### config.mk
export PLATFORM = ihp-sg13g2
export DESIGN_NAME = snf_rxreq
export DESIGN_NICKNAME = d
export VERILOG_FILES = /design/src/rtl/snf_rxreq_pkg.sv /design/src/rtl/snf_rxreq.sv
export SDC_FILE = /design/constraint.sdc
export NUM_CORES = 1
export LEC_CHECK = 0
export BUFFER_PORTS_ARGS = -buffer_cell sg13g2_buf_1
export CAP_MARGIN = 20
export CORE_UTILIZATION = 30
export CTS_CLUSTER_DIAMETER = 200
export DETAILED_ROUTE_END_ITERATION = 10
export HOLD_SLACK_MARGIN = 0.1
export PLACE_DENSITY_LB_ADDON = 0.08
export SYNTH_ARGS = -nofsm -noshare
export SYNTH_HDL_FRONTEND = slang
export SYNTH_SLANG_ARGS = --single-unit
### constraint.sdc
create_clock -name clock -period 2.3 [get_ports clock]
set_input_delay 0.115 -clock clock [delete_from_list [all_inputs] [get_ports clock]]
set_output_delay 0.115 -clock clock [all_outputs]
set_load 0.1 [all_outputs]
### src/rtl/snf_rxreq_pkg.sv
`default_nettype none
// ============================================================================
//  Module   : snf_rxreq_pkg
//  Brief    : CHI REQ flit layout shared by the SN REQ-link receiver and its users.
//  Revision : 1.0  initial release
// ============================================================================
package snf_rxreq_pkg;

    localparam int unsigned OPCODE_W = 7;

    localparam logic [OPCODE_W-1:0] OPC_REQLCRDRETURN = 7'h00;
    localparam logic [OPCODE_W-1:0] OPC_READNOSNP     = 7'h04;

    typedef struct packed {
        logic [3:0]          QoS;
        logic [10:0]         TgtID;
        logic [10:0]         SrcID;
        logic [11:0]         TxnID;
        logic [OPCODE_W-1:0] Opcode;
        logic [2:0]          Size;
        logic [51:0]         Addr;
    } reqflit_t;

endpackage
`default_nettype wire

### src/rtl/snf_rxreq.sv
`default_nettype none
// ============================================================================
//  Module   : snf_rxreq
//  Brief    : CHI REQ link receiver: L-credit grant, DEPTH-entry flit FIFO,
//             ReqLCrdReturn absorption and credit drain on link_en=0.
//  Revision : 1.0  initial release
// ============================================================================
module snf_rxreq
    import snf_rxreq_pkg::*;
#(
    parameter int unsigned          DEPTH           = 4,
    parameter logic [OPCODE_W-1:0]  LCRD_RETURN_OPC = 7'h00
) (
    input  logic        clock,
    input  logic        reset,
    input  reqflit_t    RXREQFLIT,
    input  logic        RXREQFLITV,
    input  logic        RXREQFLITPEND,
    output logic        RXREQLCRDV,
    input  logic        link_en,
    output reqflit_t    req_out,
    output logic        req_out_valid,
    input  logic        req_out_ready,
    output logic [3:0]  crd_outstanding,
    output logic [3:0]  occupancy,
    output logic        protocol_err
);

    localparam int unsigned         c_PTR_W = (DEPTH > 1) ? $clog2(DEPTH) : 1;
    localparam logic [c_PTR_W-1:0]  c_LAST  = c_PTR_W'(DEPTH - 1);
    localparam logic [4:0]          c_DEPTH = 5'(DEPTH);

    reqflit_t           r_mem [DEPTH];
    logic [c_PTR_W-1:0] r_wptr;
    logic [c_PTR_W-1:0] r_rptr;
    logic [3:0]         r_crd;
    logic [3:0]         r_occ;
    logic               r_lcrdv;
    logic               r_err;

    logic               w_acc;
    logic               w_push;
    logic               w_pop;
    logic [3:0]         w_crd_n;
    logic [3:0]         w_occ_n;
    logic [4:0]         w_sum_n;
    logic               w_unused_pend;

    // The early-flit hint carries no information this receiver needs.
    assign w_unused_pend = RXREQFLITPEND;

    assign w_acc   = RXREQFLITV & (r_crd != 4'd0);
    assign w_push  = w_acc & (RXREQFLIT.Opcode != LCRD_RETURN_OPC);
    assign w_pop   = (r_occ != 4'd0) & req_out_ready;
    assign w_crd_n = r_crd + {3'b000, r_lcrdv} - {3'b000, w_acc};
    assign w_occ_n = r_occ + {3'b000, w_push} - {3'b000, w_pop};
    assign w_sum_n = {1'b0, w_crd_n} + {1'b0, w_occ_n};

    always_ff @(posedge clock) begin
        if (!reset) begin
            r_wptr  <= '0;
            r_rptr  <= '0;
            r_crd   <= 4'd0;
            r_occ   <= 4'd0;
            r_lcrdv <= 1'b0;
            r_err   <= 1'b0;
        end else begin
            r_crd   <= w_crd_n;
            r_occ   <= w_occ_n;
            // Grant only while the next-cycle buffer+credit total leaves room.
            r_lcrdv <= link_en & (w_sum_n < c_DEPTH);
            if (RXREQFLITV && (r_crd == 4'd0)) begin
                r_err <= 1'b1;
            end
            if (w_push) begin
                r_wptr <= (r_wptr == c_LAST) ? '0 : r_wptr + 1'b1;
            end
            if (w_pop) begin
                r_rptr <= (r_rptr == c_LAST) ? '0 : r_rptr + 1'b1;
            end
        end
    end

    // Payload storage needs no reset; pointers and occupancy define validity.
    always_ff @(posedge clock) begin
        if (w_push) begin
            r_mem[r_wptr] <= RXREQFLIT;
        end
    end

    assign RXREQLCRDV      = r_lcrdv;
    assign req_out         = r_mem[r_rptr];
    assign req_out_valid   = (r_occ != 4'd0);
    assign crd_outstanding = r_crd;
    assign occupancy       = r_occ;
    assign protocol_err    = r_err;

endmodule
`default_nettype wire
Yosys cells after proc, flatten, opt, wreduce, memory -nomap -nowiden
Memories as Yosys holds them, arrays and structs flattened. A register that Yosys moved wholly into a read port is not among the register bits. Index checks and enable logic that the tools add are counted.

Memories kept: 1. Flip-flop bits (word level): 14. Logic and storage cells: 32. RAM bits: 400.

Bitwise logic cells: 4. Multiplexer cells: 6. Equality and inequality tests: 2. $lt $le $gt $ge: 1. Reductions and logical operators: 5. Add/subtract/negate cells: 7.

Memories: r_mem (words 4, width 100, rd ports 1, clocked after memory_dff 1, wr ports 1, RTL line snf_rxreq.sv:33) `reqflit_t r_mem [DEPTH];`.

Operator list (count): $add 4x1->4 (2); $mux 2 (4); $reduce_bool 4->1 (2); $sub 4x1->4 (2); $reduce_bool 7->1 (1); $add 4x4->5 (1); $lt 5x3->1 const B (1); $add 2x1->2 const B (2); $and 1x1->1 (4); $eq 2x2->1 const B (2); $logic_not 4->1 (1); $mux 1 (2); $logic_and 1x1->1 (1).

Depth between registers and ports, before layout
Gate-level depths: netlist of the first run.

Word-level depth: 8. Depth in mapped cells: 10.

Least setup slack after synthesis of the first run
OpenSTA, ideal clock, no wires.

Path type: register to register. From: register r_occ[1] (netlist: occupancy[1]). To: register r_lcrdv (netlist: RXREQLCRDV). Cell stages (with the launch flop): 8. Buffers on the path: 1. Path slack: 0.601 ns. Period minus slack after synthesis: 1.699 ns. Arrival time: 1.579 ns. Setup time: 0.120 ns. Required time: 2.180 ns. Cells stage by stage: dfrbpq_1 or4_1 buf_1 a21oi_1 xnor2_1 and2_1 o21ai_1 and4_1.

Word-level cells in the longest chain between the ends: 6. Elaborated cells between the ends (all ways): 7.

RTL lines: start, declared (RTL line snf_rxreq.sv:37) `logic [3:0] r_occ;`; start signal, assigned (RTL line snf_rxreq.sv:69) `r_occ <= w_occ_n;`; $reduce_bool 4->1; via req_out_valid (RTL line snf_rxreq.sv:22) `output logic req_out_valid,`; $and 1x1->1 (RTL line snf_rxreq.sv:54) `assign w_pop = (r_occ != 4'd0) & req_out_ready;`; $sub 4x1->4 (RTL line snf_rxreq.sv:56) `assign w_occ_n = r_occ + {3'b000, w_push} - {3'b000, w_pop};`; $add 4x4->5 (RTL line snf_rxreq.sv:57) `assign w_sum_n = {1'b0, w_crd_n} + {1'b0, w_occ_n};`; $lt 5x3->1 (RTL line snf_rxreq.sv:71) `r_lcrdv <= link_en & (w_sum_n < c_DEPTH);`; $and 1x1->1 (RTL line snf_rxreq.sv:71); end signal, assigned (RTL line snf_rxreq.sv:71); end, declared (RTL line snf_rxreq.sv:38) `logic r_lcrdv;`.

The timed path passes the listed nets, and every way through them passes these cells. A chain may end at the register's enable or synchronous reset.

Worst setup path after layout of the first run
From: input RXREQFLIT[60] in the netlist's numbering. To: memory r_mem[3][23] in the netlist's numbering.

Word-level cells in the longest chain between the ends: 4.

RTL lines: start, declared (RTL line snf_rxreq.sv:16) `input reqflit_t RXREQFLIT,`; $reduce_bool 7->1 (RTL line snf_rxreq.sv:53) `assign w_push = w_acc & (RXREQFLIT.Opcode != LCRD_RETURN_OPC);`; $and 1x1->1 (RTL line snf_rxreq.sv:53); $mux 1 (RTL line snf_rxreq.sv:86) `if (w_push) begin`; $mux 1 (implied by the code) (RTL line snf_rxreq.sv:87) `r_mem[r_wptr] <= RXREQFLIT;`; end, declared (RTL line snf_rxreq.sv:33).

Every way passes these cells.

==> metrics.md, run 1 <==
| Metric | Value |
|---|---|
| Fillers | 6813 |
| CP Data Arrival Time | about 2.2 ns |
| Area grow syn2layout | 25.43% |
| Startpoint types | primary input |
| Final Non-Filler Cells | 1934 |
| Die height | 374.1 um |
| Dpl cell area | 38650 um2 |
| Endpoints failing setup | 0 |
| Setup TNS Final | 0 ns |
| Reg2reg setup slack | 0.41 ns |
| Sink Count | 416 |
| Crit-path cells | dlygate4sd3_1 > buf_1 > nor4_1 > a221oi_1 > nand3_1 > buf_2 > buf_1 > mux2_1 |
| Peak supply drop | 9122 uV |
| CTS clk-pin slew, worst paths | about 0.030 ns |
| R2R Path Start | crd_outstanding[3] |
| WL/cell | 33.15 um |
| CP Buf/Inv Count | 4 |
| Commonest non-fill, non-tap cells in the layout | dfrbpq_1 (416), tiehi (416), mux2_1 (401) |
| Levels on crit path | 8 |
| Die area | 139900 um2 |
| Tot GR Track Use | 0.06007 |
| WS Path Type | primary input to flop |
| Final Hold Vio Count | 0 |
| First-pass GRT wire length | roughly 95 mm |
| DRT Wirelength | roughly 64 mm |
| I/O Buffers | roughly 220 |
| Post-CTS sizing | 0 |
| Die X-Extent | about 370 um |
| GR Overflow Total | 0 |
| Register area | around 20000 um2 |
| Run status | completed |
| Drt drc | 0 |
| CP delay by family, top | buffers and inverters |
| Final instance area | 43270 um2 |
| RSZ-0062 raised after global routing | no |
| Cell area after synthesis | approximately 34000 um2 |
| Final core occ | 0.3800 |
| Maximum fanout along the worst path | 8 |
| Final Max Slew Viols | 0 |
| Antenna violations before repair | 0 |
| Sequential area share after synthesis | 0.5908 |
| Diode count | 0 |
| RePlAce Congestion | ~0.5 |
| Pins over their fanout limit | 0 |
| Clk buf depth | 3 |
| Slowest CP cell | a221oi_1 |
| Number of buffers created by CTS | 61 |
| Clock latency at the later pin of the worst-skew pair | 0.29 ns |
| Setup slack after layout | 0.3220 ns |
| Final Cycle Share | 0.8600 |
| Cell mode on critical path | buf_1 |
| Worst Hold Endpoint | protocol_err |
| Critical Path RT | about 2.5 ns |
| Min-delay src | RXREQFLITV |
| Min cycle time layout | 1.978 ns |
| CP endpoint kind | flop |
| Post-DP HPWL | roughly 48 mm |
| MaxCap Viol Count | 0 |
| Core Region | 113800 um2 |
| Least-Margin Pin Slew | around 0.50 ns |
| Synth unique cells | 35 |
| Yosys warning count | 1 |
| F_max | 505.6 MHz |
| IO Pins | 217 |
| End of the worst register-to-register path | r_mem[3][23] |
| Hold Path Depth | 4 |
| Tap cell count | 0 |
| Fraction of layout cells with a size suffix above 1 | 0.07756 |
| Hold WS | 0.1913 ns |
| Vias in the first global route | 12190 |
| H-tree depth | 3 |
| Rows | 89 |
| Post-CTS Setup Bufs | 0 |
| Leakage power | 4721 nW |
| Synthesized instance count | 1094 |
| Antenna viol nets, final | 0 |
| Avg Cell Area, Syn | ~32 um2 |
| TritonRoute pass-1 iters | 4 |
| Power Density | roughly 540 nW/um2 |
| Multi-input gate area | 11980 um2 |
| Power Total | 23.32 mW |
| Via-to-Cell Ratio | 5.441 |
| Max_slew headroom | 0.8009 |
| Root Driver | buf_16 |
| CTS tree | built |
| CP max stage delay | around 0.40 ns |
| Synth Register Bits | approximately 420 |
| Placed cell count | 1767 |
| Nets | 2038 |
| Largest net degree at the start of global routing | 9 |
| DRT iter0 DRCs | between 200 and 300 |
| Via count | ~11000 |
| Skew final | 0.005581 ns |
| Setup WS pre-CTS | 0.2921 ns |
| Initial core utilization | 0.3030 |
| Min-delay worst type | primary input to flop |
| Reg2reg path depth | 6 |
==> cells in the mapped netlist <==
cell type / n / area share
or2_2: 1 / 0.00032
a21o_1: 1 / 0.00037
nand3_1: 7 / 0.0018
a221oi_1: 2 / 0.00084
a21oi_1: 10 / 0.0026
nor3_1: 3 / 0.00079
or4_1: 1 / 0.00042
nor2b_1: 4 / 0.0011
buf_8: 1 / 0.00068
buf_4: 16 / 0.0067
nand2b_1: 5 / 0.0013
or2_1: 1 / 0.00026
mux4_1: 100 / 0.11
buf_1: 18 / 0.0038
nor4_1: 1 / 0.00032
nor2_1: 14 / 0.0029
nand2_2: 2 / 0.00063
nand2_1: 7 / 0.0015
xnor2_1: 4 / 0.0017
and4_1: 1 / 0.00042
nand4_1: 1 / 0.00032
nand2b_2: 1 / 0.00042
nand3b_1: 2 / 0.00074
tiehi: 1 / 0.00021
nor2b_2: 1 / 0.00037
dfrbpq_1: 416 / 0.59
and2_1: 9 / 0.0024
xor2_1: 3 / 0.0013
buf_2: 8 / 0.0021
o21ai_1: 6 / 0.0016
and3_1: 2 / 0.00074
inv_1: 6 / 0.00095
buf_16: 36 / 0.047
nor3_2: 2 / 0.00095
mux2_1: 401 / 0.21
==> worst max-delay path by stage <==
stage                  start            to
2_1_floorplan   occupancy[1]    RXREQLCRDV
3_3_place_gp   RXREQFLIT[60]  r_mem[3][15]
3_5_place_dp   RXREQFLIT[60]  r_mem[3][23]
4_1_cts        RXREQFLIT[60]  r_mem[3][23]
5_1_grt        RXREQFLIT[60]  r_mem[3][23]
6_report       RXREQFLIT[60]  r_mem[3][23]
==> timing repair <==
item                                    in CTS  in global routing
hold buffers                               102                  0
endpoints found under the hold margin      406                  0
endpoints found under the setup margin       0                  0
==> cells by family after synthesis <==
group / share of synthesized area
muxes: 0.3214
DFF: 0.5908
buffers and inverters: 0.06159
and+or+nand+nor: 0.01767
AOI/OAI and AO/OA: 0.005418
xor gates and xnor gates: 0.002946
other: 0.0002104
==> area by class of cell <==
type,instances,share of cell area
Clock buffer,65,0.06815
Inverter,6,0.0007548
Multi-Input combinational cell,592,0.2770
Sequential cell,416,0.4710
Tie cell,416,0.06978
Timing Repair Buffer,439,0.1133
==> flip-flops by register name, summed over array words and instances (netlist names), named ones only <==
signal	cells
r_mem	400
crd_outstanding	4
occupancy	4
r_rptr	2
r_wptr	2
RXREQLCRDV	1
protocol_err	1
==> power breakdown <==
| group | internal [mW] | switching (mW) |
|---|---|---|
| Clock | 4.11 | 2.21 |
| Sequential | 11.2 | 0.325 |
| Combinational | 1.97 | 3.54 |
==> worst register-to-register path: stages (launching register included) <==
cell,delay (ns)
dfrbpq_1,0.26
nor3_2,0.09
a221oi_1,0.38
nand3_1,0.39
buf_2,0.24
buf_1,0.22
mux2_1,0.18
==> per-layer routing <==
layer,part of all wire,track usage,wire length [um],up-vias
Metal1,-,-,-,5794
Metal2,0.52,0.1348,33130,4709
Metal3,0.48,0.1074,30880,20
Metal4,0.0015,0,99,0
Metal5,0,0,0,-
Power figures use the tool's default switching activity.
==> run 2, diff against run 1 <==
--- a/config.mk
+++ b/config.mk
@@ -7,6 +7,7 @@
 export LEC_CHECK = 0
 export BUFFER_PORTS_ARGS = -buffer_cell sg13g2_buf_1
 export CAP_MARGIN = 20
+export CORE_ASPECT_RATIO = 0.5
 export CORE_UTILIZATION = 30
 export CTS_CLUSTER_DIAMETER = 200
 export DETAILED_ROUTE_END_ITERATION = 10
==> metrics.md, run 2 (synthesis gave the netlist of run 1 again) <==
| Metric | Value |
|---|---|
| Min-delay src | req_out_ready |
| Metal4 wire len | 252 um |
| Pins over their fanout limit | 0 |
| Skew final | 0.006829 ns |
| Final core occ | 0.3764 |
| Critical Path RT | between 2 and 2.5 ns |
| Sink Count | 416 |
| Fraction of layout cells with a size suffix above 1 | 0.08545 |
| F_max | 516.6 MHz |
| Post-DP HPWL | 50.63 mm |
| CTS clk-pin slew, worst paths | 0.03 ns |
| Least-Margin Pin Slew | 0.4914 ns |
| Root Driver | buf_16 |
| Min-delay worst type | primary input to flop |
| Setup TNS Final | 0 ns |
| CTS tree | built |
| Final Cycle Share | 0.8416 |
| Top reg by flops | r_mem |
| Startpoint types | flop |
| R2R Path Start | crd_outstanding[3] |
| Drt drc | 0 |
| Clock latency at the later pin of the worst-skew pair | 0.29 ns |
| Via count | 10600 |
| WL/cell | ~35 um |
| Metal3 wire length | between 20 and 30 mm |
| Power Density | 536.7 nW/um2 |
| WS Path Type | flop to primary output |
| Die height | between 200 and 300 um |
| WL Metal2 | 37.87 mm |
| Maximum fanout along the worst path | 8 |
| Via-to-Cell Ratio | 5.487 |
| Core Region | 114100 um2 |
| First-pass GRT wire length | 99.45 mm |
| GR Overflow Total | 0 |
| Antenna violations before repair | 0 |
| Nets | between 2000 and 2500 |
| Commonest non-fill, non-tap cells in the layout | dfrbpq_1 (416), tiehi (416), mux2_1 (401) |
| Peak supply drop | 9401 uV |
| Power Total | 23.05 mW |
| Rows | 63 |
| Tap cell count | 0 |
| Initial core utilization | 0.3024 |
| DRT iter0 DRCs | 364 |
| Diode count | 0 |
| Max FFs per register | 400 |
| Vias in the first global route | ~12000 |
| Endpoints failing setup | 0 |
| RSZ-0062 raised after global routing | no |
| TritonRoute pass-1 iters | 4 |
| RePlAce Congestion | approximately 0.47 |
| Final Hold Vio Count | 0 |
| Min cycle time layout | 1.936 ns |
| Hold WS | 0.1987 ns |
| CP Data Arrival Time | 1.82 ns |
| Die area | 141400 um2 |
| MaxCap Viol Count | 0 |
| Antenna viol nets, final | 0 |
| Area grow syn2layout | 24.47% |
| CP endpoint kind | primary output |
| H-tree depth | 3 |
| Run status | completed |
| Final Max Slew Viols | 0 |
| Leakage power | 4748 nW |
| Number of buffers created by CTS | 61 |
| Tot GR Track Use | 0.06104 |
| Post-CTS sizing | 0 |
| DRT Wirelength | between 60 and 70 mm |
| IO Pins | 217 |
| Max_slew headroom | 0.8040 |
| Clk buf depth | 3 |
| Die X-Extent | 514.6 um |
| I/O Buffers | 215 |
| Largest net degree at the start of global routing | 9 |
==> run 2: cell types whose count changed in the layout (fill, tap and decap cells not counted) <==
cell	change
buf_8	-29
buf_2	+28
buf_1	-18
buf_4	+16
==> run 2: cell type report <==
cell class | instances | area (um2)
Fill cell | 6828 | 71140
Sequential cell | 416 | 20380
Multi-Input combinational cell | 592 | 11980
Timing Repair Buffer | 436 | 4574
Tie cell | 416 | 3019
Clock buffer | 65 | 2948
Inverter | 6 | 32.66
==> run 2: worst max-delay path: stages, from the launching register on <==
cell      delay (ns)
dfrbpq_1        0.40
buf_2           0.29
buf_4           0.24
mux4_1          0.29
buf_1           0.31
==> run 2: worst paths after layout <==
check             slack [ns]  depth (start not counted)      endpoint
setup / recovery        0.36                          4   req_out[32]
setup reg to reg        0.59                          7  r_mem[2][51]
hold reg to reg         0.29                          2  protocol_err
hold / removal          0.20                          4          flop
==> run 2: timing repair <==
action / CTS / global route
setup buffers: 0 / 0
hold buffers: 102 / 0
endpoints found under the hold margin: 404 / 0
==> run 2: layer usage <==
layer | vias to the layer above | part of all wire | track usage
Metal1 | 5768 | - | -
Metal2 | 4782 | 0.57 | 0.1498
Metal3 | 43 | 0.43 | 0.09889
Metal4 | 2 | 0.0038 | 0
Metal5 | - | 0.000015 | 0
==> run 2: per-stage QoR <==
stage / instances / setup WS, ns / instance area (um2)
6_report: 1931 / 0.3643 / 42940
3_5_place_dp: 1764 / 0.3844 / 38320
4_1_cts: 1931 / 0.2370 / 42940
2_1_floorplan: 1509 / 0.6007 / 37510
5_1_grt: 1931 / 0.1822 / 42940
3_3_place_gp: 1764 / 0.3863 / 38320
==> run 2: report_power, final <==
part	internal (mW)	switching [mW]	total, mW
combinational	1.74	3.49	5.23
clock	4.10	2.19	6.30
sequential	11.2	0.350	11.5
